===== config.mk =====
export PLATFORM = ihp-sg13g2
export DESIGN_NAME = fifo_rd_port
export DESIGN_NICKNAME = d
export VERILOG_FILES = /design/src/rtl/fifo_rd_port.sv
export SDC_FILE = /design/constraint.sdc
export NUM_CORES = 1
export LEC_CHECK = 0
export ABC_AREA = 1
export BUFFER_PORTS_ARGS = -buffer_cell sg13g2_buf_2
export CORE_MARGIN = 24
export CORE_UTILIZATION = 40
export CTS_CLUSTER_SIZE = 6
export DETAILED_ROUTE_END_ITERATION = 12
export GPL_TIMING_DRIVEN = 0
export PLACE_DENSITY = 0.65
export SYNTH_ARGS = -nofsm -noshare
export SYNTH_HDL_FRONTEND = slang
export SYNTH_SLANG_ARGS = --single-unit
export TNS_END_PERCENT = 20

===== constraint.sdc =====
create_clock -name rclk -period 1.6 [get_ports rclk]
set_input_delay 0.08 -clock rclk [delete_from_list [all_inputs] [get_ports rclk]]
set_output_delay 0.08 -clock rclk [all_outputs]
set_load 0.05 [all_outputs]

===== src/rtl/fifo_rd_port.sv =====
// fifo_rd_port
// Read-side controller of an asynchronous FIFO, living entirely in the read
// clock domain. It owns the binary/Gray read pointers, addresses the FIFO's
// dual-port memory (asynchronous read), derives empty / almost-empty /
// occupancy from the synchronized Gray write pointer, and prefetches words
// into a registered valid/ready output stage that sustains one word per cycle.
//
// Ports:
//   rclk       read-domain clock
//   rrst       asynchronous active-high reset
//   rq2_wptr   Gray write pointer, already synchronized to rclk
//   mem_rdata  combinational memory read data at raddr
//   raddr      memory read address (straight from the binary read pointer)
//   rptr       registered Gray read pointer, sent to the write domain
//   rempty     memory holds no unread word (registered)
//   rcount     words in memory not yet popped (registered)
//   raempty    rcount <= AEMPTY_THRESH (registered)
//   rdata      output data register
//   rvalid     rdata holds a word
//   rready     consumer accepts rdata when rvalid
//
// Handshake: a word moves to the consumer on every rclk edge where
// rvalid && rready are both high. While rvalid is high and rready is low,
// rdata/rvalid are held stable. rready is ignored while rvalid is low.

module fifo_rd_port #(
    parameter int DATASIZE      = 8,
    parameter int ADDRSIZE      = 4,
    parameter int AEMPTY_THRESH = 2
) (
    input  logic                rclk,
    input  logic                rrst,
    input  logic [ADDRSIZE:0]   rq2_wptr,
    input  logic [DATASIZE-1:0] mem_rdata,
    output logic [ADDRSIZE-1:0] raddr,
    output logic [ADDRSIZE:0]   rptr,
    output logic                rempty,
    output logic [ADDRSIZE:0]   rcount,
    output logic                raempty,
    output logic [DATASIZE-1:0] rdata,
    output logic                rvalid,
    input  logic                rready
);

    localparam logic [ADDRSIZE:0] AE_LIMIT = (ADDRSIZE + 1)'(AEMPTY_THRESH);

    logic [ADDRSIZE:0] rbin;
    logic [ADDRSIZE:0] rbinnext;
    logic [ADDRSIZE:0] rgraynext;
    logic [ADDRSIZE:0] wbin;
    logic [ADDRSIZE:0] wdiff;
    logic              pop;

    // Pull a word out of memory whenever one is available and the output
    // register is either empty or being drained on this same edge.
    always_comb begin
        pop       = !rempty && (!rvalid || rready);
        rbinnext  = rbin + {{ADDRSIZE{1'b0}}, pop};
        rgraynext = (rbinnext >> 1) ^ rbinnext;
    end

    // Gray-to-binary: each binary bit is the XOR of all Gray bits at or above
    // it. Works for arbitrary jumps of the synchronized write pointer.
    always_comb begin
        wbin = '0;
        for (int i = 0; i <= ADDRSIZE; i++) begin
            wbin[i] = ^(rq2_wptr >> i);
        end
    end

    // Occupancy after this edge's pop; the extra MSB makes full (2^ADDRSIZE)
    // distinguishable from empty.
    always_comb wdiff = wbin - rbinnext;

    assign raddr = rbin[ADDRSIZE-1:0];

    always_ff @(posedge rclk or posedge rrst) begin
        if (rrst) begin
            rbin    <= '0;
            rptr    <= '0;
            rempty  <= 1'b1;
            rcount  <= '0;
            raempty <= 1'b1;
        end else begin
            rbin    <= rbinnext;
            rptr    <= rgraynext;
            // Full-width compare: the MSB separates "same slot, same lap"
            // (empty) from "same slot, one lap apart" (full).
            rempty  <= (rgraynext == rq2_wptr);
            rcount  <= wdiff;
            raempty <= (wdiff <= AE_LIMIT);
        end
    end

    always_ff @(posedge rclk or posedge rrst) begin
        if (rrst) begin
            rdata  <= '0;
            rvalid <= 1'b0;
        end else if (pop) begin
            rdata  <= mem_rdata;
            rvalid <= 1'b1;
        end else if (rvalid && rready) begin
            rvalid <= 1'b0;
        end
    end

endmodule

==> flow_metrics.py, run 1 <==
metrics = {
    "synthesis": {
        "yosys.area.top_type": "dfrbpq_1",
        "synth_most_common_cell": "dfrbpq_1",
        "syn_nets": 133,
        "synthTopCellsByCount": "25 x dfrbpq_1, 18 x inv_1, 14 x xnor2_1, 12 x nand2_1, 8 x mux2_2",
        "synth_warnings": 1,
        "ys_types": 21,
        "ys_top_cells_by_area": "dfrbpq_1 55%, xnor2_1 9.2%, mux2_2 7.2%",
        "syn_area_sq_um": 2210,
        "yosysSeqAreaShare": 0.555,
        "synth_top_area_frac": 0.555,
        "ys_ff_latch": 25,
        "syn-mean-instance-area_sq_um": 18.9,
        "synth_ff_type": "dfrbpq_1",
        "syn_inst": 117,
    },
    "clocking": {
        "htree_levels": 2,
        "path_clk_slew_ps": 50,
        "cts_made_buffers": 5,
        "cts-root-buf": "buf_4",
        "insertion_delay_ps": 190,
        "tritoncts": "built",
        "clock_sinks": 25,
        "clockBufferDepth": 2,
    },
    "timing": {
        "fanout_violations": 0,
        "skew_ps": 1.95,
        "worstMarginPinSlew_ps": 239,
        "slew_violations": 0,
        "post-route-period-util": 0.930,
        "hold_ws_ps": 87.3,
        "max_freq_ghz": 0.672,
        "setup_viol": 0,
        "slew_headroom": 0.905,
        "final.setup.tns_ps": 0,
        "hold_viol": 0,
        "period_minus_slack_ps": 1490,
    },
    "final_layout": {
        "drive_gt1_frac": 0.392,
        "diodes": 0,
        "areaGrowthSynthToFinish_pct": 25.1,
        "fin_util": 0.520,
        "final_area_sq_um": 2760,
        "nets": 191,
    },
    "detailed_routing": {
        "vias": 897,
        "wl_per_cell_um": 23.5,
        "metal2_length_mm": 2.06,
        "wl_metal3_mm": 2.08,
        "wl_metal4_um": 2,
        "dr.pass1.iters": 3,
        "drc": 0,
        "ant_nets": 0,
        "drtIter0Drc": 47,
        "routed_via_density": 5.10,
        "wirelength_mm": 4.14,
    },
    "critical_path": {
        "critPathLaunchType": "register",
        "cpLargestDelayFamily": "simple AND/OR/NAND/NOR gates",
        "cp_slowest_cell": "dfrbpq_2",
        "worst-setup-path-type": "register to register",
        "crit_buf_inv": 3,
        "arrival_ps": 1570,
        "crit_path_cell_trace": "inv_4, a21oi_2, buf_8, buf_8, nand2_2, o21ai_1, nand2_2, xnor2_1, o21ai_1, nand2_1, nand2_2, nand2_2, nand2_2, nand2_2",
        "cp_common_cell": "nand2_2",
        "critical_path_required_ps": 1680,
        "r2r_slack_ps": 110,
        "cp-end-kind": "register",
        "critPathMaxFanout": 8,
        "max_stage_delay_ps": 200,
    },
    "power_and_ir_drop": {
        "p_per_area_nw_per_um2": 1110,
        "power_uw": 3080,
        "swShare": 0.375,
        "seqPwrFrac": 0.425,
        "p_switching_uw": 1150,
        "pwr-share-clk": 0.084,
        "vdd_drop_max_mv": 18.8,
        "power.leakage_uw": 0.177,
        "combPwrFrac": 0.492,
        "intPower_uw": 1920,
    },
    "grt": {
        "grt_overflow": 0,
        "grt_pass1_wl_mm": 6.30,
        "grt_max_degree": 9,
        "grt_pass1_vias": 1005,
        "track_usage": 0.0396,
        "antenna_found_initial": 0,
    },
    "floorplan": {
        "fp.dieH_um": 122,
        "die_area_sq_um": 15000,
        "start_util": 0.416,
        "die_w_um": 122,
        "ios": 41,
        "core-area_sq_um": 5310,
        "num_rows": 19,
        "well_tap_count": 0,
    },
    "placement": {
        "place_congestion": 0.533,
        "portBuffers": 40,
        "placed_cell_area_sq_um": 2600,
        "dp_hpwl_mm": 3.44,
    },
    "worst_hold_path": {
        "holdCritPathClass": "input pin to register",
    },
    "job": {
        "drv_cap": 0,
    },
    "outcome": {
        "status": "complete, no violations",
    },
}
sequential cells by signal, summed over array words and instances, names as in the netlist:
| name | flops |
|---|---|
| rdata | 8 |
| rbin | 5 |
| rcount | 5 |
| rptr | 4 |
| raempty | 1 |
| rempty | 1 |
| rvalid | 1 |
metal layers:
| metal | GRT usage | part of all wire |
|---|---|---|
| Metal2 | 0.0882 | 0.50 |
| Metal3 | 0.0717 | 0.50 |
| Metal4 | 0 | 0.00048 |
| Metal5 | 0 | 0 |
area by class of cell:
| cell class | instances | area (sq um) |
|---|---|---|
| inverters | 20 | 116 |
| plain buffers | 1 | 23.6 |
| multi-input cells | 71 | 847 |
| flip-flops and latches | 25 | 1230 |
| repair buffers | 51 | 459 |
| clock buffers | 5 | 72.6 |
| fillers | 296 | 2550 |
| clock inverters | 3 | 16.3 |
metrics by stage:
| stage | worst slack (ps) | instances |
|---|---|---|
| final | 112 | 176 |
| after global routing | -24.8 | 176 |
| after CTS | 35.2 | 172 |
| after detailed placement | -127 | 161 |
| after global placement | 171 | 157 |
| after floorplan | 155 | 117 |
cells in the final DEF (no fill, tap or decap), drive strengths merged, types with 5 or more instances in the layout:
master / netlist / routed
buf: 1 / 57
dfrbpq: 25 / 25
inv: 20 / 23
nand2: 18 / 18
xnor2: 14 / 14
mux2: 8 / 8
nand3: 7 / 7
xor2: 5 / 5
nor2: 5 / 5
a21oi: 5 / 5
kinds of logic after synthesis:
kind of cell | Yosys count | synth area share
AO/OA/AOI/OAI | 8 | 0.0419
AND/OR/NAND/NOR | 36 | 0.143
buffers and inverters | 21 | 0.0633
multiplexers | 8 | 0.0723
flip-flops | 25 | 0.555
XOR/XNOR | 19 | 0.125
power by group through the flow:
stage | registers [uW] | logic [uW] | clock network [uW]
floorplan | 1720 | 693 | 0
CTS | 1310 | 1500 | 263
global route | 1330 | 1640 | 286
global placement | 1310 | 1440 | 0
finish | 1310 | 1510 | 257
detailed placement | 1320 | 1460 | 0
path summary, 6_finish.rpt:
path	start	endpoint	depth (start not counted)
setup / recovery	rempty	raempty	14
hold / removal	mem_rdata[2]	rdata[2]	2
setup reg to reg	rempty	raempty	14
hold reg to reg	rempty	rvalid	1
max in group asynchronous	rrst	rptr[0]	4
min in group asynchronous	rrst	rptr[1]	2
what timing repair did:
item,in CTS,in global routing
gates resized for setup,2,3
pin swaps,3,7
setup buffers,3,4
endpoints found under the setup margin,4,3
hold buffers,0,0
cloned,0,0
No activity file was read; power rests on OpenSTA's default activity.
==> run 2: changes to the inputs <==
--- a/config.mk
+++ b/config.mk
@@ -11,7 +11,7 @@
 export CORE_UTILIZATION = 40
 export CTS_CLUSTER_SIZE = 6
 export DETAILED_ROUTE_END_ITERATION = 12
-export GPL_TIMING_DRIVEN = 0
+export HOLD_SLACK_MARGIN = 0.06
 export PLACE_DENSITY = 0.65
 export SYNTH_ARGS = -nofsm -noshare
 export SYNTH_HDL_FRONTEND = slang
==> flow_metrics.py, run 2 (synthesis gave the netlist of run 1 again) <==
metrics = {
    "outcome": {
        "status": "complete, no violations",
    },
    "floorplan": {
        "die_w_um": 122,
        "start_util": 0.416,
        "num_rows": 19,
        "fp.dieH_um": 122,
        "well_tap_count": 0,
        "die_area_sq_um": 15000,
        "core-area_sq_um": 5310,
        "ios": 41,
    },
    "final_layout": {
        "areaGrowthSynthToFinish_pct": 20.7,
        "nets": 183,
        "final_cells": 168,
        "final_area_sq_um": 2670,
        "diodes": 0,
        "final_common_cell": "buf_2",
        "layout_common_cells": "40 x buf_2, 25 x dfrbpq_1, 21 x inv_1",
        "largestRegisters": "rdata x8, rbin x5, rcount x5",
        "drive_gt1_frac": 0.387,
        "regMostFlops": "rdata",
        "largest_register_ffs": 8,
        "fin_util": 0.502,
    },
    "detailed_routing": {
        "drtIter0Drc": 59,
        "wl_metal4_um": 13,
        "wl_per_cell_um": 23.0,
        "drc": 0,
        "routed_via_density": 5.17,
        "metal2_length_mm": 1.77,
        "wirelength_mm": 3.86,
        "wl_metal3_mm": 2.07,
        "dr.pass1.iters": 4,
        "vias": 868,
        "ant_nets": 0,
    },
    "job": {
        "drv_cap": 0,
    },
    "clocking": {
        "cts_made_buffers": 5,
        "htree_levels": 2,
        "postCtsResizedCells": 0,
        "cts-root-buf": "buf_4",
        "clock_sinks": 25,
        "path_clk_slew_ps": 50,
        "clockBufferDepth": 2,
        "tritoncts": "built",
        "insertion_delay_ps": 190,
        "postCtsSetupBuffers": 0,
        "hold_buffers": 0,
    },
    "timing": {
        "rsz0062_at_grt": "false",
        "slew_violations": 0,
        "worstMarginPinSlew_ps": 226,
        "fanout_violations": 0,
        "period_minus_slack_ps": 1350,
        "skew_ps": 1.77,
        "max_freq_ghz": 0.738,
        "setup_viol": 0,
        "post-route-period-util": 0.846,
        "final.setup.tns_ps": 0,
        "slew_headroom": 0.910,
        "hold_viol": 0,
    },
    "power_and_ir_drop": {
        "vdd_drop_max_mv": 11.6,
        "p_per_area_nw_per_um2": 1120,
        "power.leakage_uw": 0.178,
        "power_uw": 2970,
    },
    "placement": {
        "dp_cells": 160,
        "dp_hpwl_mm": 3.34,
        "portBuffers": 40,
        "place_congestion": 0.534,
        "placed_cell_area_sq_um": 2580,
    },
    "critical_path": {
        "cp-end-kind": "register",
        "critPathLaunchType": "register",
        "critPathMaxFanout": 4,
        "worst-setup-path-type": "register to register",
        "arrival_ps": 1430,
        "critical_path_required_ps": 1680,
    },
    "worst_hold_path": {
        "holdCritPathClass": "input pin to register",
    },
    "grt": {
        "grt_pass1_wl_mm": 5.85,
        "track_usage": 0.0378,
        "grt_pass1_vias": 945,
        "grt_overflow": 0,
        "grt_max_degree": 9,
        "antenna_found_initial": 0,
    },
}
[run 2: cell types whose count changed in the layout (fill, tap and decap cells not counted)]
cell | before | now
dfrbpq_1 | 24 | 25
nand2_2 | 7 | 6
buf_8 | 2 | 0
nand2_1 | 11 | 12
dfrbpq_2 | 1 | 0
buf_1 | 10 | 4
[run 2: worst max-delay path, cell delays in order (launching register included)]
cell and delay, ps:
dfrbpq_1 210, inv_4 30, a21oi_2 80, nand2_2 80
o21ai_1 160, nand2_2 110, xnor2_1 140, o21ai_1 150
nand2_1 90, nand2_1 50, nand2_2 50, nand2_2 40
nand2_2 40
[run 2: power breakdown]
| group | total (uW) | internal, uW | switching, uW |
|---|---|---|---|
| combinational | 1420 | 508 | 911 |
| clock | 251 | 121 | 129 |
| sequential | 1310 | 1230 | 75.0 |
[run 2: final timing paths]
path	start	to	slack, ps	depth (start not counted)
hold / removal	mem_rdata[2]	rdata[2]	90	2
max in group asynchronous	rrst	rbin[4]	1130	3
hold reg to reg	rempty	rvalid	310	1
setup reg to reg	rempty	raempty	250	12
min in group asynchronous	rrst	rdata[5]	180	2
setup / recovery	rempty	raempty	250	12
[run 2: cell type report]
cell class | instances | area (sq um)
sequential | 25 | 1220
clock buffer | 5 | 72.6
inverter | 20 | 116
clock inverter | 3 | 16.3
fill | 317 | 2640
multi-input combinational | 71 | 844
timing repair buffer | 44 | 392
[run 2: per-layer routing]
layer,vias up,GRT usage,share of wire
Metal4,0,0,0.0034
Metal1,492,-,-
Metal2,370,0.0810,0.46
Metal5,-,0,0
Metal3,6,0.0710,0.54
[run 2: stage by stage]
| stage | worst slack [ps] | hold WS (ps) |
|---|---|---|
| after floorplan | 155 | 218 |
| after global placement | 281 | 282 |
| after detailed placement | 238 | 283 |
| after CTS | 224 | 82.0 |
| after global routing | 55.6 | 68.2 |
| final | 246 | 86.3 |
